This run uses the IHP SG13G2 PDK with a modified .lib file. The gates' delay, capacitance and power values were changed, so the results differ from those of the original IHP SG13G2. The other PDK files (.lef, .gds, wire RC) are unchanged.

[src/rtl/matriz_teclado_pkg.sv]
`default_nettype none
// ============================================================================
// matriz_teclado_pkg : shared key-matrix types (scan FSM states, key code)
// Rev 1.0
// ============================================================================
package matriz_teclado_pkg;

    localparam int COORD_W = 3;

    typedef enum logic [1:0] {
        ST_IDLE = 2'd0,
        ST_SCAN = 2'd1,
        ST_EVAL = 2'd2
    } scan_state_t;

    typedef struct packed {
        logic [COORD_W-1:0] lin;
        logic [COORD_W-1:0] col;
    } key_code_t;

    // Row 7 does not exist on the 7-row grid, so 7/7 is free to mean "no key"
    localparam key_code_t KEY_NONE = key_code_t'(6'h3F);

    function automatic logic [1:0] hit_sat_add(input logic [1:0] a, input logic [1:0] b);
        logic [2:0] s;
        s = {1'b0, a} + {1'b0, b};
        return (s >= 3'd2) ? 2'd2 : s[1:0];
    endfunction

endpackage
`default_nettype wire

[src/rtl/matriz_teclado_debounce.sv]
`default_nettype none
// ============================================================================
// matriz_teclado_debounce : scan-to-scan candidate filter, release tracking and
// optional auto-repeat (KEY_REPEAT_EN).
// Rev 1.0
// ============================================================================
module matriz_teclado_debounce
    import matriz_teclado_pkg::*;
#(
    parameter int DEB_SCANS = 4
) (
    input  logic      clk,
    input  logic      clr_n,
    input  logic      stb_i,
    input  logic      flush_i,
    input  key_code_t cand_i,
    output logic      accept_o
);

    localparam int              MW         = $clog2(DEB_SCANS + 1);
    localparam logic [MW-1:0]   MATCH_FULL = MW'(DEB_SCANS);

    key_code_t       prev_q, prev_d;
    logic [MW-1:0]   match_q, match_d;
    logic            rel_q, rel_d;

`ifdef KEY_REPEAT_EN
    localparam int            RW        = $clog2(8 * DEB_SCANS + 1);
    localparam logic [RW-1:0] REP_FIRST = RW'(8 * DEB_SCANS);
    localparam logic [RW-1:0] REP_NEXT  = RW'(2 * DEB_SCANS);
    logic [RW-1:0] rep_q, rep_d;
    logic          rep_first_q, rep_first_d;
`endif

    always_comb begin
        prev_d   = prev_q;
        match_d  = match_q;
        rel_d    = rel_q;
        accept_o = 1'b0;
`ifdef KEY_REPEAT_EN
        rep_d       = rep_q;
        rep_first_d = rep_first_q;
`endif
        if (flush_i) begin
            prev_d  = KEY_NONE;
            match_d = '0;
`ifdef KEY_REPEAT_EN
            rep_d   = '0;
`endif
        end else if (stb_i) begin
            prev_d = cand_i;
            if (cand_i == prev_q)
                match_d = (match_q == MATCH_FULL) ? match_q : match_q + 1'b1;
            else
                match_d = MW'(1);
            if (match_d == MATCH_FULL) begin
                if (cand_i == KEY_NONE) begin
                    rel_d = 1'b1;
                end else if (rel_q) begin
                    accept_o = 1'b1;
                    rel_d    = 1'b0;
                end
            end
`ifdef KEY_REPEAT_EN
            // Repeat counts only while the accepted key stays the stable sole key
            if (accept_o) begin
                rep_d       = '0;
                rep_first_d = 1'b1;
            end else if (!rel_q && cand_i != KEY_NONE && match_d == MATCH_FULL) begin
                rep_d = rep_q + 1'b1;
                if (rep_d == (rep_first_q ? REP_FIRST : REP_NEXT)) begin
                    accept_o    = 1'b1;
                    rep_d       = '0;
                    rep_first_d = 1'b0;
                end
            end else begin
                rep_d = '0;
            end
`endif
        end
    end

    always_ff @(posedge clk or negedge clr_n) begin
        if (!clr_n) begin
            prev_q  <= KEY_NONE;
            match_q <= '0;
            rel_q   <= 1'b1;
        end else begin
            prev_q  <= prev_d;
            match_q <= match_d;
            rel_q   <= rel_d;
        end
    end

`ifdef KEY_REPEAT_EN
    always_ff @(posedge clk or negedge clr_n) begin
        if (!clr_n) begin
            rep_q       <= '0;
            rep_first_q <= 1'b1;
        end else begin
            rep_q       <= rep_d;
            rep_first_q <= rep_first_d;
        end
    end
`endif

endmodule
`default_nettype wire

[src/rtl/matriz_teclado_scan_rx.sv]
`default_nettype none
// ============================================================================
// matriz_teclado_scan_rx : column-scan keypad reader; one-hot active-low column
// drive, row sampling, debounce and valid/ack coordinate output.
// Optional auto-repeat via KEY_REPEAT_EN.  Rev 1.0
// ============================================================================
module matriz_teclado_scan_rx
    import matriz_teclado_pkg::*;
#(
    parameter int N_COL     = 8,
    parameter int N_LIN     = 7,
    parameter int SCAN_DIV  = 1000,
    parameter int DEB_SCANS = 4
) (
    input  logic               clk,
    input  logic               clr_n,
    input  logic               scan_en,
    output logic [N_COL-1:0]   k_col,
    input  logic [N_LIN-1:0]   k_line,
    output logic [2:0]         key_lin,
    output logic [2:0]         key_col,
    output logic               key_valid,
    input  logic               key_ack,
    output logic               key_ovf
);

    localparam int                 IDX_W    = $clog2(N_COL);
    localparam int                 DW       = $clog2(SCAN_DIV);
    localparam logic [IDX_W-1:0]   IDX_LAST = IDX_W'(N_COL - 1);
    localparam logic [DW-1:0]      DW_LAST  = DW'(SCAN_DIV - 1);
    localparam logic [N_COL-1:0]   COL_ONE  = N_COL'(1);

    scan_state_t         state_q;
    logic [IDX_W-1:0]    idx_q;
    logic [DW-1:0]       dwell_q;
    logic [1:0]          hits_q;
    key_code_t           cand_q;
    logic [N_COL-1:0]    k_col_q;
    logic                valid_q;
    logic [2:0]          lin_q;
    logic [2:0]          col_q;
    logic                ovf_q;

    logic [1:0]          w_row_hits;
    logic [COORD_W-1:0]  w_row_first;
    key_code_t           w_cand;
    logic                w_stb;
    logic                w_flush;
    logic                w_accept;

    // Lowest active row wins the coordinate; hits saturate at 2 (ambiguous)
    always_comb begin
        w_row_hits  = 2'd0;
        w_row_first = '0;
        for (int i = N_LIN - 1; i >= 0; i--) begin
            if (!k_line[i]) begin
                w_row_first = COORD_W'(i);
                w_row_hits  = hit_sat_add(w_row_hits, 2'd1);
            end
        end
    end

    assign w_cand  = (hits_q == 2'd1) ? cand_q : KEY_NONE;
    assign w_stb   = (state_q == ST_EVAL) && scan_en;
    assign w_flush = (state_q != ST_IDLE) && !scan_en;

    always_ff @(posedge clk or negedge clr_n) begin
        if (!clr_n) begin
            state_q <= ST_IDLE;
            idx_q   <= '0;
            dwell_q <= '0;
            hits_q  <= 2'd0;
            cand_q  <= KEY_NONE;
            k_col_q <= '1;
        end else begin
            case (state_q)
                ST_IDLE: begin
                    if (scan_en) begin
                        state_q <= ST_SCAN;
                        idx_q   <= '0;
                        dwell_q <= '0;
                        hits_q  <= 2'd0;
                        k_col_q <= ~COL_ONE;
                    end
                end
                ST_SCAN: begin
                    if (!scan_en) begin
                        state_q <= ST_IDLE;
                        idx_q   <= '0;
                        dwell_q <= '0;
                        hits_q  <= 2'd0;
                        k_col_q <= '1;
                    end else if (dwell_q == DW_LAST) begin
                        dwell_q <= '0;
                        hits_q  <= hit_sat_add(hits_q, w_row_hits);
                        if (hits_q == 2'd0 && w_row_hits != 2'd0)
                            cand_q <= '{lin: w_row_first, col: COORD_W'(idx_q)};
                        if (idx_q == IDX_LAST) begin
                            state_q <= ST_EVAL;
                            idx_q   <= '0;
                            k_col_q <= '1;
                        end else begin
                            idx_q   <= idx_q + 1'b1;
                            k_col_q <= ~(COL_ONE << (idx_q + 1'b1));
                        end
                    end else begin
                        dwell_q <= dwell_q + 1'b1;
                    end
                end
                ST_EVAL: begin
                    hits_q <= 2'd0;
                    if (scan_en) begin
                        state_q <= ST_SCAN;
                        k_col_q <= ~COL_ONE;
                    end else begin
                        state_q <= ST_IDLE;
                    end
                end
                default: begin
                    state_q <= ST_IDLE;
                    k_col_q <= '1;
                end
            endcase
        end
    end

    matriz_teclado_debounce #(
        .DEB_SCANS (DEB_SCANS)
    ) u_debounce (
        .clk      (clk),
        .clr_n    (clr_n),
        .stb_i    (w_stb),
        .flush_i  (w_flush),
        .cand_i   (w_cand),
        .accept_o (w_accept)
    );

    // A same-cycle ack frees the holding register for the new coordinate
    always_ff @(posedge clk or negedge clr_n) begin
        if (!clr_n) begin
            valid_q <= 1'b0;
            lin_q   <= 3'd0;
            col_q   <= 3'd0;
            ovf_q   <= 1'b0;
        end else if (w_accept) begin
            if (!valid_q || key_ack) begin
                valid_q <= 1'b1;
                lin_q   <= w_cand.lin;
                col_q   <= w_cand.col;
            end else begin
                ovf_q   <= 1'b1;
            end
        end else if (valid_q && key_ack) begin
            valid_q <= 1'b0;
        end
    end

    assign k_col     = k_col_q;
    assign key_valid = valid_q;
    assign key_lin   = lin_q;
    assign key_col   = col_q;
    assign key_ovf   = ovf_q;

endmodule
`default_nettype wire

[config.mk]
export PLATFORM = ihp-sg13g2
export DESIGN_NAME = matriz_teclado_scan_rx
export DESIGN_NICKNAME = d
export VERILOG_FILES = /design/src/rtl/matriz_teclado_pkg.sv /design/src/rtl/matriz_teclado_debounce.sv /design/src/rtl/matriz_teclado_scan_rx.sv
export SDC_FILE = /design/constraint.sdc
export NUM_CORES = 1
export LEC_CHECK = 0
export BUFFER_PORTS_ARGS = -buffer_cell sg13g2_buf_2
export CAP_MARGIN = 20
export CORE_ASPECT_RATIO = 0.75
export CORE_MARGIN = 20
export CORE_UTILIZATION = 40
export CTS_BUF_LIST = sg13g2_buf_8
export CTS_CLUSTER_SIZE = 4
export DETAILED_ROUTE_END_ITERATION = 8
export LIB_FILES = /design/modified/sg13g2_stdcell_typ_1p20V_25C.lib
export PLACE_DENSITY = 0.67
export SLEW_MARGIN = 20
export SYNTH_ARGS = -nofsm -noshare
export SYNTH_HDL_FRONTEND = slang
export SYNTH_SLANG_ARGS = --single-unit
[constraint.sdc]
create_clock -name clk -period 1.15 [get_ports clk]
set_input_delay 0.115 -clock clk [delete_from_list [all_inputs] [get_ports clk]]
set_output_delay 0.115 -clock clk [all_outputs]
set_load 0.02 [all_outputs]
[ihp-sg13g2_excerpts/config.mk]
# Some lines of ihp-sg13g2/config.mk
# A value set with ?= is a default, which the design's own settings replace.
export DONT_USE_CELLS += \
sg13g2_lgcp_1 \
sg13g2_sighold \
sg13g2_slgcp_1 \
sg13g2_dfrbp_2
export IO_PLACER_V ?= Metal2
export IO_PLACER_H ?= Metal3
export CORE_MARGIN ?= 17.5
export PLACE_DENSITY ?= 0.65
export MIN_ROUTING_LAYER    ?= Metal2
export MAX_ROUTING_LAYER    ?= Metal5
[ihp-sg13g2_excerpts/tech.lef]
# Some lines of ihp-sg13g2/lef/sg13g2_tech.lef
LAYER Metal2
  TYPE ROUTING ;
  DIRECTION VERTICAL ;
  PITCH 0.48 ;
  WIDTH 0.20 ;
END Metal2
LAYER Metal3
  TYPE ROUTING ;
  DIRECTION HORIZONTAL ;
  PITCH 0.42 ;
  WIDTH 0.20 ;
END Metal3
LAYER Metal4
  TYPE ROUTING ;
  DIRECTION VERTICAL ;
  PITCH 0.48 ;
  WIDTH 0.20 ;
END Metal4
LAYER Metal5
  TYPE ROUTING ;
  DIRECTION HORIZONTAL ;
  PITCH 0.42 ;
  WIDTH 0.20 ;
END Metal5
# Some lines of ihp-sg13g2/lef/sg13g2_stdcell.lef
SITE CoreSite
  CLASS CORE ;
  SIZE 0.48 BY 3.78 ;
END CoreSite
[ihp-sg13g2_excerpts/setRC.tcl]
# Some lines of ihp-sg13g2/setRC.tcl
# kohm/um and pF/um, for estimates until the routed wires are extracted.
set_layer_rc -layer Metal2 -resistance 2.53519E-03 -capacitance 1.69121E-04
set_layer_rc -layer Metal3 -resistance 1.54329E-03 -capacitance 1.82832E-04
set_layer_rc -layer Metal4 -resistance 6.31424E-04 -capacitance 1.66454E-04
set_layer_rc -layer Metal5 -resistance 6.84051E-04 -capacitance 8.57431E-05
set_wire_rc -signal -resistance 2.07259E-03 -capacitance 1.73072E-04
set_wire_rc -clock -resistance 2.48603E-03 -capacitance 1.44812E-04
[ihp-sg13g2_excerpts/modified/cells.lib]
/* modified .lib (not the original values) */
/* Excerpt of the modified library that the flow read. Cells: for some kinds of gate, the type with
   the most total area after synthesis (run 1). It also covers part of the worst setup path after
   layout (run 1). Delay tables are given for some arcs of that path, cut to the rows and columns
   near its slews and loads. Of an arc's conditions, only those that set its delay on the path are
   kept. The other tables are samples, cut to their first index points. Everything else is left out.
   */
/* /design/modified/sg13g2_stdcell_typ_1p20V_25C.lib (modified) */
library (sg13g2_stdcell_typ_1p20V_25C) {
  delay_model : table_lookup;
  capacitive_load_unit (1,pf);
  leakage_power_unit : "1pW";
  time_unit : "1ns";
  voltage_unit : "1V";
  nom_voltage : 1.2;
  power_lut_template (POWER_7x7ds1) {
    variable_1 : input_transition_time;
    variable_2 : total_output_net_capacitance;
  }
  lu_table_template (TIMING_DELAY_7x7ds1) {
    variable_1 : input_net_transition;
    variable_2 : total_output_net_capacitance;
  }
  power_lut_template (passive_POWER_7x1ds1) {
    variable_1 : input_transition_time;
  }
  cell (sg13g2_a21oi_1) {
    area : 9.072;
    cell_leakage_power : 111.043;
    pin (Y) {
      direction : "output";
      function : "!((A1*A2)+B1)";
      timing () {
        related_pin : "A1";
        timing_sense : negative_unate;
        timing_type : combinational;
        cell_rise (TIMING_DELAY_7x7ds1) {
          index_1 ("0.0186, 0.0966, 0.174");
          index_2 ("0.001, 0.0234, 0.039");
          values ( \
            "0.0487866, 0.185851, 0.279485", \
            "0.0755537, 0.219608, 0.313684", \
            "0.0902061, 0.24799, 0.343262" \
          );
        }
      }
      internal_power () {
        related_pin : "B1";
        rise_power (POWER_7x7ds1) {
          index_1 ("0.0186, 0.0966, 0.174");
          index_2 ("0.001, 0.0234, 0.039");
          values ( \
            "0.00136696, 0.0016397, 0.00161454", \
            "0.00133073, 0.00148801, 0.00151728", \
            "0.0014246, 0.00144134, 0.00147762" \
          );
        }
      }
    }
    pin (A1) {
      direction : "input";
      capacitance : 0.00289336;
      rise_capacitance : 0.00286648;
      fall_capacitance : 0.00292024;
    }
    pin (A2) {
      direction : "input";
      capacitance : 0.00292751;
      rise_capacitance : 0.00297199;
      fall_capacitance : 0.00288303;
    }
    pin (B1) {
      direction : "input";
      capacitance : 0.00276316;
      rise_capacitance : 0.00283085;
      fall_capacitance : 0.00269548;
    }
  }
  cell (sg13g2_and2_1) {
    area : 9.072;
    cell_leakage_power : 138.986;
    pin (X) {
      direction : "output";
      function : "(A*B)";
      timing () {
        related_pin : "A";
        timing_sense : positive_unate;
        timing_type : combinational;
        cell_rise (TIMING_DELAY_7x7ds1) {
          index_1 ("0.0186, 0.0966");
          index_2 ("0.001, 0.0234, 0.039");
          values ( \
            "0.0477342, 0.097259, 0.128725", \
            "0.0709108, 0.121136, 0.152548" \
          );
        }
      }
    }
    pin (A) {
      direction : "input";
      capacitance : 0.00236458;
      rise_capacitance : 0.00236626;
      fall_capacitance : 0.00236289;
    }
    pin (B) {
      direction : "input";
      capacitance : 0.00235859;
      rise_capacitance : 0.00240823;
      fall_capacitance : 0.00230895;
    }
  }
  cell (sg13g2_buf_2) {
    area : 9.072;
    pin (X) {
      direction : "output";
      function : "A";
      timing () {
        related_pin : "A";
        timing_sense : positive_unate;
        timing_type : combinational;
        cell_rise (TIMING_DELAY_7x7ds1) {
          index_1 ("0.0966, 0.174");
          index_2 ("0.001, 0.0468");
          values ( \
            "0.100054, 0.176254", \
            "0.125974, 0.203759" \
          );
        }
      }
    }
    pin (A) {
      direction : "input";
      capacitance : 0.0031955;
      rise_capacitance : 0.00324886;
      fall_capacitance : 0.00314213;
    }
  }
  cell (sg13g2_buf_8) {
    area : 23.5872;
    cell_leakage_power : 561.079;
    pin (X) {
      direction : "output";
      function : "A";
    }
    pin (A) {
      direction : "input";
      capacitance : 0.0104503;
      rise_capacitance : 0.0106248;
      fall_capacitance : 0.0102757;
    }
  }
  cell (sg13g2_dfrbpq_1) {
    area : 48.9888;
    cell_leakage_power : 285.889;
    pin (Q) {
      direction : "output";
      function : "IQ";
      timing () {
        related_pin : "CLK";
        timing_sense : non_unate;
        timing_type : rising_edge;
        cell_rise (TIMING_DELAY_7x7ds1) {
          index_1 ("0.0186, 0.0966");
          index_2 ("0.001, 0.0234");
          values ( \
            "0.107855, 0.152874", \
            "0.133779, 0.179194" \
          );
        }
      }
    }
    pin (CLK) {
      direction : "input";
      capacitance : 0.0026312;
      rise_capacitance : 0.00282088;
      fall_capacitance : 0.00240989;
      internal_power () {
        rise_power (passive_POWER_7x1ds1) {
          index_1 ("0.0186, 0.0966, 0.174");
          values ( \
            "0.00751182, 0.00724914, 0.00726709" \
          );
        }
      }
    }
    pin (D) {
      direction : "input";
      capacitance : 0.00134864;
      rise_capacitance : 0.00133905;
      fall_capacitance : 0.00135823;
    }
    pin (RESET_B) {
      direction : "input";
      capacitance : 0.00483233;
      rise_capacitance : 0.00484176;
      fall_capacitance : 0.00482446;
    }
    ff (IQ,IQN) {
      clear : "RESET_B'";
      clocked_on : "CLK";
      next_state : "D";
    }
  }
  cell (sg13g2_inv_1) {
    area : 5.4432;
    cell_leakage_power : 35.2818;
    pin (Y) {
      direction : "output";
      function : "!(A)";
      timing () {
        related_pin : "A";
        timing_sense : negative_unate;
        timing_type : combinational;
        cell_rise (TIMING_DELAY_7x7ds1) {
          index_1 ("0.0186, 0.0966, 0.174");
          index_2 ("0.001, 0.0234");
          values ( \
            "0.0143953, 0.0594278", \
            "0.0278834, 0.0891653", \
            "0.0346215, 0.112721" \
          );
        }
      }
    }
    pin (A) {
      direction : "input";
      capacitance : 0.00301082;
      rise_capacitance : 0.00306516;
      fall_capacitance : 0.0029565;
    }
  }
  cell (sg13g2_mux2_1) {
    area : 18.144;
    cell_leakage_power : 187.218;
    pin (X) {
      direction : "output";
      function : "(!S*A0)+(S*A1)";
      timing () {
        related_pin : "S";
        timing_sense : negative_unate;
        timing_type : combinational;
        when : "(A0 * !A1)";
        cell_fall (TIMING_DELAY_7x7ds1) {
          index_1 ("0.0186, 0.0966, 0.174");
          index_2 ("0.001, 0.0234");
          values ( \
            "0.130291, 0.192403", \
            "0.161672, 0.223717", \
            "0.18167, 0.243604" \
          );
        }
      }
    }
    pin (A0) {
      direction : "input";
      capacitance : 0.00328105;
      rise_capacitance : 0.00333115;
      fall_capacitance : 0.00323093;
    }
    pin (A1) {
      direction : "input";
      capacitance : 0.00340384;
      rise_capacitance : 0.00345374;
      fall_capacitance : 0.00335394;
    }
    pin (S) {
      direction : "input";
      capacitance : 0.00595937;
      rise_capacitance : 0.00601398;
      fall_capacitance : 0.00590476;
    }
  }
  cell (sg13g2_nand2_1) {
    area : 7.2576;
    cell_leakage_power : 81.2456;
    pin (Y) {
      direction : "output";
      function : "!(A*B)";
    }
    pin (A) {
      direction : "input";
      capacitance : 0.0032611;
      rise_capacitance : 0.00330823;
      fall_capacitance : 0.00321397;
    }
    pin (B) {
      direction : "input";
      capacitance : 0.00336528;
      rise_capacitance : 0.00349851;
      fall_capacitance : 0.00323203;
    }
  }
  cell (sg13g2_nand3_1) {
    area : 9.072;
    pin (Y) {
      direction : "output";
      function : "!(A*B*C)";
      timing () {
        related_pin : "C";
        timing_sense : negative_unate;
        timing_type : combinational;
        cell_fall (TIMING_DELAY_7x7ds1) {
          index_1 ("0.0186, 0.0966");
          index_2 ("0.001, 0.0234");
          values ( \
            "0.0451494, 0.152085", \
            "0.0654854, 0.176773" \
          );
        }
      }
    }
    pin (A) {
      direction : "input";
      capacitance : 0.00325414;
      rise_capacitance : 0.00329479;
      fall_capacitance : 0.00321349;
    }
    pin (B) {
      direction : "input";
      capacitance : 0.00340072;
      rise_capacitance : 0.00351985;
      fall_capacitance : 0.0032816;
    }
    pin (C) {
      direction : "input";
      capacitance : 0.00336646;
      rise_capacitance : 0.00350328;
      fall_capacitance : 0.00322964;
    }
  }
  cell (sg13g2_nor2_1) {
    area : 7.2576;
    cell_leakage_power : 54.7295;
    pin (Y) {
      direction : "output";
      function : "!(A+B)";
    }
    pin (A) {
      direction : "input";
      capacitance : 0.00364882;
      rise_capacitance : 0.00361462;
      fall_capacitance : 0.00368302;
    }
    pin (B) {
      direction : "input";
      capacitance : 0.00350287;
      rise_capacitance : 0.00359132;
      fall_capacitance : 0.00341441;
    }
  }
  cell (sg13g2_nor4_2) {
    area : 21.7728;
    pin (Y) {
      direction : "output";
      function : "!(A+B+C+D)";
      timing () {
        related_pin : "C";
        timing_sense : negative_unate;
        timing_type : combinational;
        cell_rise (TIMING_DELAY_7x7ds1) {
          index_1 ("0.0966, 0.174");
          index_2 ("0.001, 0.0468");
          values ( \
            "0.092132, 0.314103", \
            "0.104864, 0.333534" \
          );
        }
      }
    }
    pin (A) {
      direction : "input";
      capacitance : 0.00691066;
      rise_capacitance : 0.00683082;
      fall_capacitance : 0.00699048;
    }
    pin (B) {
      direction : "input";
      capacitance : 0.00686059;
      rise_capacitance : 0.00683977;
      fall_capacitance : 0.0068814;
    }
    pin (C) {
      direction : "input";
      capacitance : 0.00680647;
      rise_capacitance : 0.00684018;
      fall_capacitance : 0.00677276;
    }
    pin (D) {
      direction : "input";
      capacitance : 0.00664076;
      rise_capacitance : 0.00686242;
      fall_capacitance : 0.00641911;
    }
  }
  cell (sg13g2_o21ai_1) {
    area : 9.072;
    cell_leakage_power : 100.046;
    pin (Y) {
      direction : "output";
      function : "!((A1+A2)*B1)";
      timing () {
        related_pin : "A1";
        timing_sense : negative_unate;
        timing_type : combinational;
        cell_rise (TIMING_DELAY_7x7ds1) {
          index_1 ("0.0186, 0.0966, 0.174");
          index_2 ("0.001, 0.0234");
          values ( \
            "0.051468, 0.172193", \
            "0.0734182, 0.197145", \
            "0.0876907, 0.218499" \
          );
        }
      }
      internal_power () {
        related_pin : "B1";
        rise_power (POWER_7x7ds1) {
          index_1 ("0.0186, 0.0966, 0.174");
          index_2 ("0.001, 0.0234, 0.039");
          values ( \
            "0.00105295, 0.00137225, 0.00136751", \
            "0.00095759, 0.0012255, 0.00124973", \
            "0.00104978, 0.00113556, 0.00122034" \
          );
        }
      }
    }
    pin (A1) {
      direction : "input";
      capacitance : 0.00337155;
      rise_capacitance : 0.00346418;
      fall_capacitance : 0.00327892;
    }
    pin (A2) {
      direction : "input";
      capacitance : 0.0033406;
      rise_capacitance : 0.00352754;
      fall_capacitance : 0.00315366;
    }
    pin (B1) {
      direction : "input";
      capacitance : 0.00320963;
      rise_capacitance : 0.00329962;
      fall_capacitance : 0.00311964;
    }
  }
  cell (sg13g2_or2_1) {
    area : 9.072;
    cell_leakage_power : 65.4901;
    pin (X) {
      direction : "output";
      function : "(A+B)";
      timing () {
        related_pin : "A";
        timing_sense : positive_unate;
        timing_type : combinational;
        cell_rise (TIMING_DELAY_7x7ds1) {
          index_1 ("0.0186, 0.0966, 0.174");
          index_2 ("0.001, 0.0234");
          values ( \
            "0.040584, 0.0880855", \
            "0.0673419, 0.11522", \
            "0.0845978, 0.133102" \
          );
        }
      }
    }
    pin (A) {
      direction : "input";
      capacitance : 0.00288844;
      rise_capacitance : 0.00287738;
      fall_capacitance : 0.00289948;
    }
    pin (B) {
      direction : "input";
      capacitance : 0.00268763;
      rise_capacitance : 0.00274828;
      fall_capacitance : 0.00262697;
    }
  }
  cell (sg13g2_xnor2_1) {
    area : 14.5152;
    cell_leakage_power : 188.924;
    pin (Y) {
      direction : "output";
      function : "!(A^B)";
      timing () {
        related_pin : "A";
        timing_sense : non_unate;
        timing_type : combinational;
        cell_rise (TIMING_DELAY_7x7ds1) {
          index_1 ("0.0186, 0.0966, 0.174");
          index_2 ("0.001, 0.0234, 0.039");
          values ( \
            "0.0571159, 0.195736, 0.290164", \
            "0.0860347, 0.229512, 0.324323", \
            "0.104, 0.258685, 0.354315" \
          );
        }
      }
    }
    pin (A) {
      direction : "input";
      capacitance : 0.00477852;
      rise_capacitance : 0.00480673;
      fall_capacitance : 0.00475031;
    }
    pin (B) {
      direction : "input";
      capacitance : 0.00432506;
      rise_capacitance : 0.00434317;
      fall_capacitance : 0.00430696;
    }
  }
}
(results with the modified .lib)
**Word level (Yosys, flattened, before mapping)**

Cells that the tools add are included.
Widths: inputs -> output; s select.

- Bits in registers: 49
- Input bits: 11

- Add/subtract/negate cells: 10
- Order comparisons: 7
- Eq/ne operators: 14
- Shifts and indexed selects: 1
- Multiplexer cells: 63
- Bitwise operators: 3
- Reduce and logical (&&, ||, !) cells: 26

Operators with widths:

| operator | number |
|---|---|
| $mux 3 | 17 |
| $mux 2 | 20 |
| $mux 8 | 4 |
| $mux 10 | 3 |
| $ge 3x2->1 const B | 7 |
| $pmux 10 s2 | 1 |
| $add 2x1->3 const B | 6 |
| $mux 6 | 3 |
| $pmux 8 s2 | 1 |
| $pmux 2 s3 | 2 |
| $reduce_and 3->1 | 4 |
| $mux 1 | 11 |
| $add 10x1->10 const B | 1 |
| $eq 10x10->1 const B | 1 |
| $reduce_and 2->1 | 5 |
| $reduce_bool 2->1 | 5 |
| $eq 3x3->1 const B | 3 |
| $not 8->8 | 1 |
| $shl 1x3->8 const A | 1 |
| $add 3x1->3 const B | 2 |
| $eq 6x6->1 | 1 |
| $eq 6x6->1 const B | 1 |
| $ne 3x3->1 const B | 2 |
| $pmux 3 s2 | 1 |
| other kinds (13) | 21 |

**Longest topological paths before layout**

Gate-level depths: netlist (run 1).

- Word-level depth: 31
- Depth in mapped cells: 8
- Gate-level depth less buffers: 6

**Hierarchy**

A second synthesis (run 1) with hierarchy kept.

- Cells, all modules: 291
- Area, all modules: 4815.3 µm²

Modules (own cells, without submodules):

| module | instances | cells each | area each (µm²) |
|---|---|---|---|
| matriz_teclado_scan_rx | 1 | 226 | 3768.4 |
| matriz_teclado_debounce | 1 | 65 | 1046.9 |

**Worst setup path before layout (run 1)**

Ideal clock, no wire load.

- Path type: register -> register
- Start: reg hits_q[0]
- End: reg col_q[0], in the netlist key_col[0]
- Arrival: 1048 ps
- Path slack: 18 ps
- Stages on the path, launching flop included: 7
- Buffers on the path: 0
- Clock period less this slack: 1132 ps
- Cells stage by stage: dfrbpq_1 nor2b_2 nand4_1 nand3_1 nand2_2 nor4_2 mux2_1

- Cells in the longest elaborated chain, start to end: 11
- Elaborated cells between the ends (all ways): 13
- Classes of those cells: eq/ne (4); mux (8); reduce/logical (1)

RTL lines:

| element | RTL line | text |
|---|---|---|
| from (decl) | matriz_teclado_scan_rx.sv:36 | `logic [1:0] hits_q;` |
| from (signal assigned) | matriz_teclado_scan_rx.sv:95 | `hits_q <= hit_sat_add(hits_q, w_row_hits);` |
| $eq 2x1->1 * | matriz_teclado_scan_rx.sv:63 | `assign w_cand = (hits_q == 2'd1) ? cand_q : KEY_NONE;` |
| $mux 6 * | matriz_teclado_scan_rx.sv:63 |  |
| $eq 6x6->1 | matriz_teclado_debounce.sv:52 | `if (cand_i == prev_q)` |
| $mux 3 | matriz_teclado_debounce.sv:52 |  |
| $mux 3 | matriz_teclado_debounce.sv:50 | `end else if (stb_i) begin` |
| $mux 3 | matriz_teclado_debounce.sv:44 | `if (flush_i) begin` |
| $eq 3x3->1 | matriz_teclado_debounce.sv:56 | `if (match_d == MATCH_FULL) begin` |
| $mux 1 | matriz_teclado_debounce.sv:56 |  |
| $mux 1 | matriz_teclado_debounce.sv:50 |  |
| $mux 1 | matriz_teclado_debounce.sv:44 |  |
| $reduce_and 2->1 (no source line) | - |  |
| to (signal assigned) | matriz_teclado_scan_rx.sv:149 | `col_q <= w_cand.col;` |
| to (decl) | matriz_teclado_scan_rx.sv:41 | `logic [2:0] col_q;` |

Mark *: on every way between the ends. The rest lies on a longest branch, timed or not. The select of a mux whose other input is x is not followed.
A chain may end at the register's enable or synchronous reset.

**Worst setup path in the final report (run 1)**

- Start: reg dwell_q[2]
- End: reg cand_q[3] in the netlist's numbering

- Cells in the longest elaborated chain, start to end: 2

RTL lines:

| element | RTL line | text |
|---|---|---|
| from (decl) | matriz_teclado_scan_rx.sv:35 | `logic [DW-1:0] dwell_q;` |
| from (signal assigned) | matriz_teclado_scan_rx.sv:107 | `dwell_q <= dwell_q + 1'b1;` |
| $eq 10x10->1 | matriz_teclado_scan_rx.sv:93 | `end else if (dwell_q == DW_LAST) begin` |
| $reduce_and 4->1 (no source line) | - |  |
| to (signal assigned) | matriz_teclado_scan_rx.sv:97 | `cand_q <= '{lin: w_row_first, col: COORD_W'(idx_q)};` |
| to (decl) | matriz_teclado_scan_rx.sv:37 | `key_code_t cand_q;` |

Every way passes these cells.

**The excerpt's cells in the synthesized netlist (run 1)**

Cells by type:

| cell | number | total area (µm²) |
|---|---|---|
| dfrbpq_1 | 49 | 2400.5 |
| a21oi_1 | 28 | 254.0 |
| o21ai_1 | 28 | 254.0 |
| nor2_1 | 32 | 232.2 |
| nand2_1 | 27 | 196.0 |
| mux2_1 | 10 | 181.4 |
| inv_1 | 28 | 152.4 |
| xnor2_1 | 7 | 101.6 |
| nand3_1 | 10 | 90.7 |
| nor4_2 | 3 | 65.3 |
| and2_1 | 6 | 54.4 |
| or2_1 | 3 | 27.2 |
| buf_8 | 1 | 23.6 |
| buf_2 | 2 | 18.1 |
| types not in the excerpt (17) | 79 | 843.4 |
| all cells | 313 | 4894.9 |

**Slew, load and delay along the final worst setup path (run 1)**

Extracted parasitics: loads include the wires, and delays are computed at the effective capacitance, not at the whole load.

- Path type: register -> register
- Clock arrival at the launching flip-flop: 0.1956 ns

Arcs:

| cell | arc | transitions | wire delay to the input (ns) | input slew (ns) | fanout | load (pF) | cell delay (ns) |
|---|---|---|---|---|---|---|---|
| dfrbpq_1 | CLK->Q | rise->rise | 0.0000 | 0.0312 | 2 | 0.0082 | 0.1264 |
| nand3_1 | C->Y | rise->fall | 0.0000 | 0.0297 | 2 | 0.0159 | 0.1195 |
| nor4_2 | C->Y | fall->rise | 0.0004 | 0.1185 | 3 | 0.0139 | 0.1587 |
| buf_2 | A->X | rise->rise | 0.0002 | 0.1432 | 2 | 0.0123 | 0.1347 |
| nand2_2 | A->Y | rise->fall | 0.0001 | 0.0432 | 2 | 0.0122 | 0.0478 |
| nor4_2 | D->Y | fall->rise | 0.0001 | 0.0418 | 4 | 0.0177 | 0.1366 |
| buf_2 | A->X | rise->rise | 0.0001 | 0.1614 | 3 | 0.0175 | 0.1496 |
| mux2_1 | S->X | rise->fall | 0.0003 | 0.0538 | 1 | 0.0023 | 0.1482 |

- Arrival: 1.2184 ns
- Data required time: 1.2692 ns
- Path slack: 0.0508 ns

(results with the modified .lib)
==> run summary, run 1 <==
CTS Hold Bufs -> 0
CTS tree -> built
Final hold violation count -> 0
Clk slew on worst S/H paths -> 0.03 ns
P_leak -> 334.8 nW
Dpl ws -> -0.04931 ns
DIE AREA -> 22780 um^2
Layout Nets -> 408
Clk sinks -> 49
Max-fanout violation count -> 0
Final setup vio count -> 0
CP Buf/Inv Count -> 2
Final instance area -> 5746 um^2
Ratio of final minimum period to clock period -> 0.9558
DRT Wirelength -> 8.762 mm
Initial Util -> 0.4242
1st-iter DRT viols -> 72
Per-cell routed wire length -> 21.80 um
Antenna Cells -> 0
Filler cell count -> 687
Fraction of final layout cells with drive strength greater than 1 -> 0.1269
Net Count, Synth -> 324
CP max FO -> 4
Syn-to-layout area delta -> 17.38%
RSZ-0062 raised after global routing -> true
Delay-heaviest family, CP -> simple AND/OR/NAND/NOR gates
Worst flop-to-flop path startpoint -> dwell_q[2]$_DFFE_PN0P_
Core area -> 11540 um^2
Die Wd -> 167.7 um
Clock period minus worst slack -> 1.099 ns
First-pass GRT wire length -> 14.15 mm
Kind of start point of the critical path -> flip-flop
Overall Power -> 2.620 mW
Seq/Total Area, Yosys -> 0.4904
Worst r2r dst -> cand_q[3]$_DFFE_PN1P_
Clock Path Buffers -> 2
IO Count -> 27
Peak supply drop -> 4546 uV
CTS root buf -> buf_8
Reg2Reg Depth -> 7
FF/Latch Area -> 2402 um^2
Commonest cells after routing, fill and taps aside -> dfrbpq_1 (48), buf_1 (46), inv_1 (35), nor2_1 (32), buf_2 (31)
Max_cap viols -> 0
Post-DRT Antenna Nets -> 0
Fmax -> 0.9098 GHz
Routability cong. -> 0.4878
Cell variety after synth -> 31
Antenna violations before repair -> 0
Slew Viols, Final -> 0
Worst R2R Setup Slack -> 0.05 ns
Area of the multi-input gates -> 2279 um^2
Required time worst endpoint -> 1.27 ns
Worst setup margin -> 0.05082 ns
Hpwl dp -> 6.891 mm
Synth Register Bits -> 49
Commonest non-fill, non-tap cell in the layout -> dfrbpq_1
CTS buffer count -> 9
Largest stage delay on the critical path -> 0.16 ns
Grt total ovfl -> 0
Slowest CP cell -> nor4_2
Die height -> 135.8 um
Tapcell count -> 0
Mapped Cells -> 313
Clock skew -> 0.004412 ns
Ys Warns -> 1
Cell count along the critical path -> 7
Final Core Density -> 0.4980
Worst hold path class -> in2reg
IO buf count -> 26
Relative slew slack -> 0.9095
Crit. End Element -> flip-flop
Via density -> 5.983
DR DRC count -> 0
CP startpoint -> dwell_q[2]$_DFFE_PN0P_
PD cells -> 455.9 nW/um^2
Pin count of the biggest net entering global routing -> 9
Core Rows -> 24
Placed Instance Area -> 5447 um^2
Worst slew pin tran -> 0.2269 ns
Arr. time, crit path -> 1.22 ns
All-Layer GR Usage -> 0.05391
Status -> finished clean
DR pass1 iterations -> 5
Post-Syn Area -> 4895 um^2
Vias in the first global route -> 2452
Skew-Pair Late Insertion Delay -> 0.20 ns
CP Capture Point -> cand_q[3]$_DFFE_PN1P_
Critical-path cell list -> nand3_1 > nor4_2 > buf_2 > nand2_2 > nor4_2 > buf_2 > mux2_1
Setup CP Type -> reg2reg
DR vias -> 2405
Synth Area per Inst -> 15.64 um^2
Setup TNS -> 0 ns
H-tree depth -> 3
## logic make-up (layout without fill, tap and decap cells)
group                  count (synthesis)  count (layout)  share of synthesized area
AO/OA/AOI/OAI                         75              75                     0.1501
AND/OR/NAND/NOR                      136             136                     0.2517
flip-flops                            49              49                     0.4904
XOR/XNOR                               9               9                    0.02669
multiplexers                          10              10                    0.03707
buffers and inverters                 34             123                    0.04411
## registers in the layout (all words and copies together), names as in the netlist, 3 cells and up
| signal | count |
|---|---|
| cand_q | 6 |
| dwell_q | 10 |
| idx_q | 3 |
| k_col | 8 |
| key_col | 3 |
| key_lin | 3 |
| u_debounce.match_q | 3 |
| u_debounce.prev_q | 6 |
## through the flow
stage               cells  hold slack (ns)
finish                402          0.09645
global placement      380           0.1863
CTS                   399          0.08666
floorplan             313           0.1819
global route          402          0.09604
detailed placement    380           0.1861
## report_power, final
group	internal, mW	total [mW]	switching [mW]
clock network	0.406	0.842	0.436
registers	1.58	1.60	0.0161
logic	0.0528	0.182	0.129
total	2.04	2.62	0.581
## synth_stat cells, drive strengths merged
master | instances | share of area
and3 | 2 | 0.0052
or4 | 2 | 0.0063
nor3 | 15 | 0.028
nor4 | 10 | 0.029
nand4 | 10 | 0.022
o21ai | 28 | 0.052
xnor2 | 7 | 0.021
dfrbpq | 49 | 0.49
a21oi | 28 | 0.052
nand2b | 10 | 0.019
buf | 6 | 0.013
a221oi | 1 | 0.0030
nor2 | 32 | 0.047
mux2 | 10 | 0.037
or3 | 1 | 0.0026
nor2b | 4 | 0.0082
nand3 | 10 | 0.019
a21o | 9 | 0.023
or2 | 3 | 0.0056
inv | 28 | 0.031
nand3b | 1 | 0.0026
xor2 | 2 | 0.0059
nand2 | 30 | 0.047
and2 | 6 | 0.011
a22oi | 9 | 0.020
## layout make-up
class                      count  area share
clock buffer                   9     0.03694
clock inverter                 7    0.006631
inverter                      28     0.02652
multi-input combinational    230      0.3966
sequential                    49      0.4181
timing repair buffer          79      0.1153
## timing repair
item / CTS / global route
pin swaps: 1 / 4
setup endpoints to repair: 3 / 14
resized for setup: 0 / 1
cloned: 0 / 0
setup buffers: 3 / 3
## worst min-delay path by stage
| stage | from | end | slack, ns | cells past startpoint |
|---|---|---|---|---|
| after floorplan | clr_n | cand_q[0]$_DFFE_PN1P_ | 0.18 | 0 |
| after global placement | key_ovf$_DFFE_PN0P_ | key_ovf$_DFFE_PN0P_ | 0.19 | 2 |
| after detailed placement | key_ovf$_DFFE_PN0P_ | key_ovf$_DFFE_PN0P_ | 0.19 | 2 |
| after CTS | key_ack | key_valid$_DFFE_PN0P_ | 0.09 | 3 |
| after global routing | key_ack | key_valid$_DFFE_PN0P_ | 0.1 | 3 |
| final | key_ack | key_valid$_DFFE_PN0P_ | 0.1 | 3 |
## worst reg2reg max path, stage by stage, from the launching register on
cell and delay [ns]:
dfrbpq_1 0.13, nand3_1 0.12, nor4_2 0.16, buf_2 0.13, nand2_2 0.05, nor4_2 0.14
buf_2 0.15, mux2_1 0.15
## routing by layer
layer   part of all wire  wire [um]  GRT usage  vias to the layer above
Metal1                 -          -          -                     1309
Metal2              0.49       4280     0.1171                     1080
Metal3              0.50       4424     0.1003                       16
Metal4            0.0064         56          0                        0
Metal5                 0          0          0                        -
(Power assumes the default switching activity.)
==> run 2: changes to the inputs <==
ABC_AREA = 1   (was not set)
(results with the modified .lib)
==> run 2 against run 1 <==
  * Routed wire length shrank 11%
  * Global-route usage shrank 0.21 points
  * Via count shrank 12%
  * Clock skew shrank 0.00057 ns
  * Combinational power grew to 3.6 times the previous value
  * Largest cell class unchanged
==> run summary, run 2 <==
Status -> finished clean
DIE AREA -> 21740 um^2 (-4.6%)
Kind of start point of the critical path -> flip-flop
Clock period minus worst slack -> 1.065 ns (-0.03393 ns)
Setup CP Type -> reg2reg
Crit. End Element -> flip-flop
Die Wd -> 163.7 um (-2.4%)
Seq/Total Area, Yosys -> 0.5227 (+0.03233)
Synth top area cells -> dfrbpq_1 (52%), nand2_1 (11%), o21ai_1 (7.7%), inv_1 (7.0%), nand3_1 (3.6%)
Worst-case hold path end point -> key_ovf$_DFFE_PN0P_
Metal3 wire length -> 3.630 mm (-18%)
Clock skew -> 0.003845 ns (-0.0005673 ns)
Commonest cells after routing, fill and taps aside -> nand2_1 (71), inv_1 (66), dfrbpq_1 (48), o21ai_1 (39), buf_2 (26)
Xor/xnor share of the synthesized area -> 0.01580 (-0.01088)
Filler cell count -> 663 (-3.5%)
Synth Register Bits -> 49 (unchanged)
Grt total ovfl -> 0 (unchanged)
Net Count, Synth -> 333 (+2.8%)
DR vias -> 2124 (-12%)
Routability cong. -> 0.5048 (+3.5%)
Final setup vio count -> 0 (unchanged)
Syn-to-layout area delta -> 14.14%
Max-fanout violation count -> 0 (unchanged)
Pin count of the biggest net entering global routing -> 9 (unchanged)
Reg with most FFs -> dwell_q
Post-DRT Antenna Nets -> 0 (unchanged)
Clk slew on worst S/H paths -> 0.03 ns (about the same)
Worst slew pin tran -> 0.2383 ns (+0.01140 ns)
Fmax -> 0.9387 GHz (+3.2%)
First-pass GRT wire length -> 12.90 mm (-8.8%)
WHS Path Cells -> 4 (+1)
Synth Area per Inst -> 14.26 um^2 (-8.8%)
Antenna Cells -> 0 (unchanged)
Worst flop-to-flop path startpoint -> hits_q[0]$_DFFE_PN0P_
Per-cell routed wire length -> 20.14 um (-7.6%)
Initial Util -> 0.4282 (+0.003971)
IO buf count -> 26 (unchanged)
Simple-gate share of the synthesized area -> 0.2865 (+0.03477)
Final Core Density -> 0.4888 (-0.009206)
Final hold violation count -> 0 (unchanged)
Worst hold path class -> in2reg
Required time worst endpoint -> 1.27 ns (about the same)
Fraction of final layout cells with drive strength greater than 1 -> 0.1403 (+0.01339)
Worst r2r dst -> key_col[1]$_DFFE_PN0P_
Core area -> 10720 um^2 (-7.1%)
DR DRC count -> 0 (unchanged)
IO Count -> 27 (unchanged)
CP max FO -> 8 (+4)
Metal4 wire len -> 71 um (+27%)
Largest family of logic cells by synthesized area -> simple AND/OR/NAND/NOR gates
Worst setup margin -> 0.08475 ns (+0.03393 ns)
Worst R2R Setup Slack -> 0.08 ns (+0.03 ns)
Arr. time, crit path -> 1.19 ns (-0.03 ns)
Clk sinks -> 49 (unchanged)
Mux cell area share after synthesis -> 0 (-0.03707)
Layout Nets -> 391 (-4.2%)
Wl on Metal2 -> 4.052 mm (-5.3%)
Yosys top cell area share -> 0.5227 (+0.03233)
Antenna violations before repair -> 0 (unchanged)
CTS buffer count -> 9 (unchanged)
PD cells -> 626.5 nW/um^2 (+37%)
Final instance area -> 5242 um^2 (-8.8%)
Post-synthesis compound-gate area fraction -> 0.09403 (-0.05603)
Peak supply drop -> 6280 uV (+38%)
CTS root buf -> buf_8
H-tree depth -> 3 (unchanged)
RSZ-0062 raised after global routing -> true
Mapped Cells -> 322 (+2.9%)
Via density -> 5.517 (-7.8%)
Most used flip-flop cell after synthesis -> dfrbpq_1
Placed Instance Area -> 4957 um^2 (-9.0%)
Largest area contributor in the netlist -> dfrbpq_1
DRT Wirelength -> 7.755 mm (-11%)
Commonest non-fill, non-tap cell in the layout -> nand2_1
Dpl ws -> 0.03472 ns (+0.08403 ns)
Die height -> 132.8 um (-2.2%)
Max_cap viols -> 0 (unchanged)
Count leader, synth -> nand2_1
All-Layer GR Usage -> 0.05182 (-0.002088)
Hpwl dp -> 6.139 mm (-11%)
Hold slack -> 0.1103 ns (+0.01382 ns)
Ratio of final minimum period to clock period -> 0.9263 (-0.02950)
1st-iter DRT viols -> 102 (+42%)
Slew Viols, Final -> 0 (unchanged)
Reg2Reg Depth -> 11 (+4)
DR pass1 iterations -> 4 (-1)
Cell variety after synth -> 27 (-13%)
CTS tree -> built
Setup TNS -> 0 ns (unchanged)
P_leak -> 313.0 nW (-6.5%)
Ys Warns -> 1 (unchanged)
Clock Path Buffers -> 2 (unchanged)
Relative slew slack -> 0.9050 (-0.004546)
Skew-Pair Late Insertion Delay -> 0.20 ns (about the same)
Worst hold start -> key_ack
Tapcell count -> 0 (unchanged)
Largest register FFs -> 10 (unchanged)
Post-synth top cells -> nand2_1 (72), inv_1 (59), dfrbpq_1 (49)
Vias in the first global route -> 2230 (-9.1%)
Post-Syn Area -> 4592 um^2 (-6.2%)
Core Rows -> 23 (-4.2%)
==> run 2: cell count changes in the layout (fill, tap and decap cells not counted), sizes merged, moves of 5 or more <==
cell | before | now
a21o | 9 | 1
a22oi | 9 | 1
buf | 88 | 59
o21ai | 28 | 39
nor2 | 32 | 23
nand2b | 10 | 2
nand3 | 10 | 18
xnor2 | 7 | 2
inv | 35 | 68
nand2 | 30 | 79
mux2 | 10 | 0
a21oi | 28 | 6
nor4 | 10 | 1
==> run 2: worst max-delay path by stage <==
stage                                from                endpoint  slack, ns  cells past startpoint
CTS                 hits_q[0]$_DFFE_PN0P_  key_col[0]$_DFFE_PN0P_       0.02                     11
global placement    hits_q[0]$_DFFE_PN0P_  key_col[1]$_DFFE_PN0P_       0.09                     11
detailed placement  hits_q[0]$_DFFE_PN0P_  key_col[0]$_DFFE_PN0P_       0.03                     11
global route        hits_q[0]$_DFFE_PN0P_  key_lin[1]$_DFFE_PN0P_     -0.009                     11
floorplan           hits_q[0]$_DFFE_PN0P_  key_col[0]$_DFFE_PN0P_       0.18                     11
finish              hits_q[0]$_DFFE_PN0P_  key_col[1]$_DFFE_PN0P_       0.08                     11
==> run 2: metal layers <==
| layer | vias up | share of wire | GRT usage |
|---|---|---|---|
| Metal3 | 15 | 0.47 | 0.08952 |
| Metal5 | - | 0 | 0 |
| Metal2 | 926 | 0.52 | 0.1210 |
| Metal4 | 0 | 0.0092 | 0 |
| Metal1 | 1183 | - | - |
==> run 2: logic make-up (layout without fill, tap and decap cells) <==
group / count (synthesis) / in the layout
flip-flops: 49 / 49
buffers and inverters: 64 / 127
AND/OR/NAND/NOR: 157 / 157
XOR/XNOR: 5 / 5
AO/OA/AOI/OAI: 47 / 47
==> run 2: where the power goes <==
part / switching [mW] / internal (mW)
sequential: 0.0668 / 1.70
clock: 0.451 / 0.406
combinational: 0.487 / 0.173
==> run 2: critical path, cell delays in order (launching register included) <==
cell	delay, ns
dfrbpq_2	0.14
inv_4	0.02
nor2_2	0.11
nand2_2	0.08
xnor2_1	0.11
nand2_2	0.07
nor2_2	0.04
nand4_1	0.11
nor2b_2	0.14
nand2_2	0.10
nand2_1	0.04
nand2_1	0.03
==> run 2: timing repair <==
action / 4_1_cts / 5_1_grt
gates resized for setup: 0 / 2
endpoints found under the hold margin: 0 / 0
endpoints found under the setup margin: 0 / 8
setup buffers: 0 / 4
hold buffers: 0 / 0
==> run 2: layout make-up <==
cell class	count	area (um^2)	share of cell area
flip-flops and latches	49	2402	0.4583
multi-input cells	209	1823	0.3479
repair buffers	50	426.4	0.08134
inverters	61	339.3	0.06473
clock buffers	9	212.3	0.04050
clock inverters	7	38.10	0.007269
==> run 2: stage by stage <==
step | total power [mW] | cells
final | 3.284 | 385
after global routing | 3.470 | 385
after CTS | 3.306 | 381
after detailed placement | 2.437 | 365
after global placement | 2.417 | 365
after floorplan | 2.197 | 322
==> run 3: changes to the inputs <==
REMOVE_ABC_BUFFERS = 1   (was not set)
(results with the modified .lib)
==> run 3 against run 2 <==
  * Critical path depth stayed put
  * Die area stayed put
  * Combinational power is 3.3% lower
  * Power is 0.53% lower
  * Global-route usage is 0.24 points lower
  * Critical endpoint is now key_lin[0]$_DFFE_PN0P_
  * Highest routed layer unchanged
  * Sequential share of layout area is 0.14 points lower
==> run summary, run 3 (same netlist as run 2, synthesis figures left out) <==
Die Wd -> 163.7 um (unchanged)
Post-DRT Antenna Nets -> 0 (unchanged)
DR DRC count -> 0 (unchanged)
Fmax -> 0.8904 GHz (-5.2%)
Reg2Reg Depth -> 11 (unchanged)
Largest register FFs -> 10 (unchanged)
Clock period minus worst slack -> 1.123 ns (+0.05785 ns)
Metal4 wire len -> 91 um (+28%)
Ratio of final minimum period to clock period -> 0.9766 (+0.05030)
Grt total ovfl -> 0 (unchanged)
Tapcell count -> 0 (unchanged)
Kind of start point of the critical path -> flip-flop
Clock Path Buffers -> 2 (unchanged)
Syn-to-layout area delta -> 14.58%
All-Layer GR Usage -> 0.04938 (-0.002435)
DRT Wirelength -> 7.614 mm (-1.8%)
Area of the multi-input gates -> 1831 um^2 (+0.40%)
DIE AREA -> 21740 um^2 (unchanged)
Via density -> 5.581 (+1.2%)
Hpwl dp -> 5.948 mm (-3.1%)
Hold slack -> 0.1031 ns (-0.007210 ns)
Wl on Metal2 -> 3.441 mm (-15%)
Arr. time, crit path -> 1.25 ns (+0.06 ns)
Status -> finished clean
CTS root buf -> buf_8
Antenna Cells -> 0 (unchanged)
GRT Max-Usage Layer -> Metal3
Commonest cells after routing, fill and taps aside -> nand2_1 (70), inv_1 (66), dfrbpq_1 (47), o21ai_1 (39), buf_2 (33)
Required time worst endpoint -> 1.27 ns (about the same)
Clock skew -> 0.004128 ns (+0.0002830 ns)
RSZ-0062 raised after global routing -> true
Final setup vio count -> 0 (unchanged)
1st-iter DRT viols -> 97 (-4.9%)
Worst R2R Setup Slack -> 0.03 ns (-0.06 ns)
Metal3 wire length -> 4.081 mm (+12%)
Core area -> 10720 um^2 (unchanged)
First-pass GRT wire length -> 12.43 mm (-3.6%)
Antenna violations before repair -> 0 (unchanged)
Crit. End Element -> flip-flop
Worst r2r dst -> key_lin[0]$_DFFE_PN0P_
Core Rows -> 23 (unchanged)
P_leak -> 313.6 nW (+0.19%)
Worst hold start -> key_ack
Grt Metal2 use -> 0.09797 (-0.02303)
Skew-Pair Late Insertion Delay -> 0.20 ns (about the same)
CTS Hold Bufs -> 0 (unchanged)
Worst flop-to-flop path startpoint -> hits_q[0]$_DFFE_PN0P_
DR vias -> 2160 (+1.7%)
GRT Metal4 Usage -> 0 (unchanged)
Reg with most FFs -> dwell_q
Initial Util -> 0.4282 (unchanged)
Peak supply drop -> 7212 uV (+15%)
Per-cell routed wire length -> 19.67 um (-2.3%)
Worst-case hold path end point -> key_ovf$_DFFE_PN0P_
Clk slew on worst S/H paths -> 0.03 ns (about the same)
Worst hold path class -> in2reg
Overall Power -> 3.267 mW (-0.53%)
Setup CP Type -> reg2reg
Routability cong. -> 0.4943 (-2.1%)
CP max FO -> 8 (unchanged)
WHS Path Cells -> 4 (unchanged)
PD cells -> 620.8 nW/um^2 (-0.90%)
H-tree depth -> 3 (unchanged)
Pin count of the biggest net entering global routing -> 9 (unchanged)
GR Util Metal3 -> 0.09880 (+0.009277)
Worst slew pin tran -> 0.3429 ns (+0.1046 ns)
IO Count -> 27 (unchanged)
Layout Nets -> 393 (+0.51%)
Relative slew slack -> 0.8632 (-0.04172)
Fraction of final layout cells with drive strength greater than 1 -> 0.1628 (+0.02253)
Max_cap viols -> 0 (unchanged)
DR pass1 iterations -> 4 (unchanged)
Commonest non-fill, non-tap cell in the layout -> nand2_1
IO buf count -> 26 (unchanged)
Final Core Density -> 0.4906 (+0.001861)
Slew Viols, Final -> 0 (unchanged)
Max-fanout violation count -> 0 (unchanged)
Vias in the first global route -> 2272 (+1.9%)
Die height -> 132.8 um (unchanged)
CTS tree -> built
FF/Latch Area -> 2404 um^2 (about the same)
Clk sinks -> 49 (unchanged)
Filler cell count -> 664 (+0.15%)
CTS buffer count -> 9 (unchanged)
Final hold violation count -> 0 (unchanged)
==> run 3: worst max path at each step <==
stage | start | depth (start not counted) | to
6_report | hits_q[0]$_DFFE_PN0P_ | 11 | key_lin[0]$_DFFE_PN0P_
3_5_place_dp | hits_q[0]$_DFFE_PN0P_ | 11 | key_col[1]$_DFFE_PN0P_
4_1_cts | hits_q[0]$_DFFE_PN0P_ | 11 | key_col[1]$_DFFE_PN0P_
2_1_floorplan | hits_q[0]$_DFFE_PN0P_ | 11 | key_col[0]$_DFFE_PN0P_
5_1_grt | hits_q[0]$_DFFE_PN0P_ | 11 | key_lin[0]$_DFFE_PN0P_
3_3_place_gp | scan_en | 12 | key_col[2]$_DFFE_PN0P_
==> run 3: critical path: stages (launching register included) <==
cell and delay [ns]:
dfrbpq_2 0.14, inv_4 0.02, nor2_2 0.13, nand2_2 0.07, xnor2_1 0.11, nand2_2 0.07, nor2_2 0.04, nand4_1 0.13
nor2b_2 0.14, nand2_2 0.11, nand2_1 0.05, nand2_1 0.03
==> run 3: area by class of cell <==
| type | count | share of cell area |
|---|---|---|
| Clock buffer | 9 | 0.04034 |
| Timing Repair Buffer | 52 | 0.08310 |
| Inverter | 61 | 0.06448 |
| Clock inverter | 7 | 0.007241 |
| Sequential cell | 49 | 0.4569 |
| Multi-Input combinational cell | 209 | 0.3479 |
==> run 3: power by group <==
| part | internal (mW) | switching (mW) |
|---|---|---|
| logic | 0.161 | 0.478 |
| registers | 1.70 | 0.0687 |
| clock network | 0.406 | 0.453 |
| total | 2.27 | 1.00 |
==> run 3: through the flow <==
| step | setup WS (ns) | cell area [um^2] | setup TNS (ns) | instances |
|---|---|---|---|---|
| final | 0.02690 | 5262 | 0 | 387 |
| after global placement | 0.09191 | 4942 | 0 | 364 |
| after floorplan | 0.1755 | 4560 | 0 | 319 |
| after global routing | -0.07059 | 5262 | -0.4269 | 387 |
| after detailed placement | 0.02796 | 4942 | 0 | 364 |
| after CTS | 0.01898 | 5193 | 0 | 380 |
==> run 3: timing repair <==
| action | in CTS | in global routing |
|---|---|---|
| endpoints found under the setup margin | 0 | 19 |
| setup buffers | 0 | 7 |
| hold endpoints to repair | 0 | 0 |
| resized for setup | 0 | 7 |
==> run 3: layer usage <==
layer / vias up / part of all wire
Metal3: 28 / 0.54
Metal2: 952 / 0.45
Metal4: 0 / 0.012
Metal1: 1180 / -
Metal5: - / 0
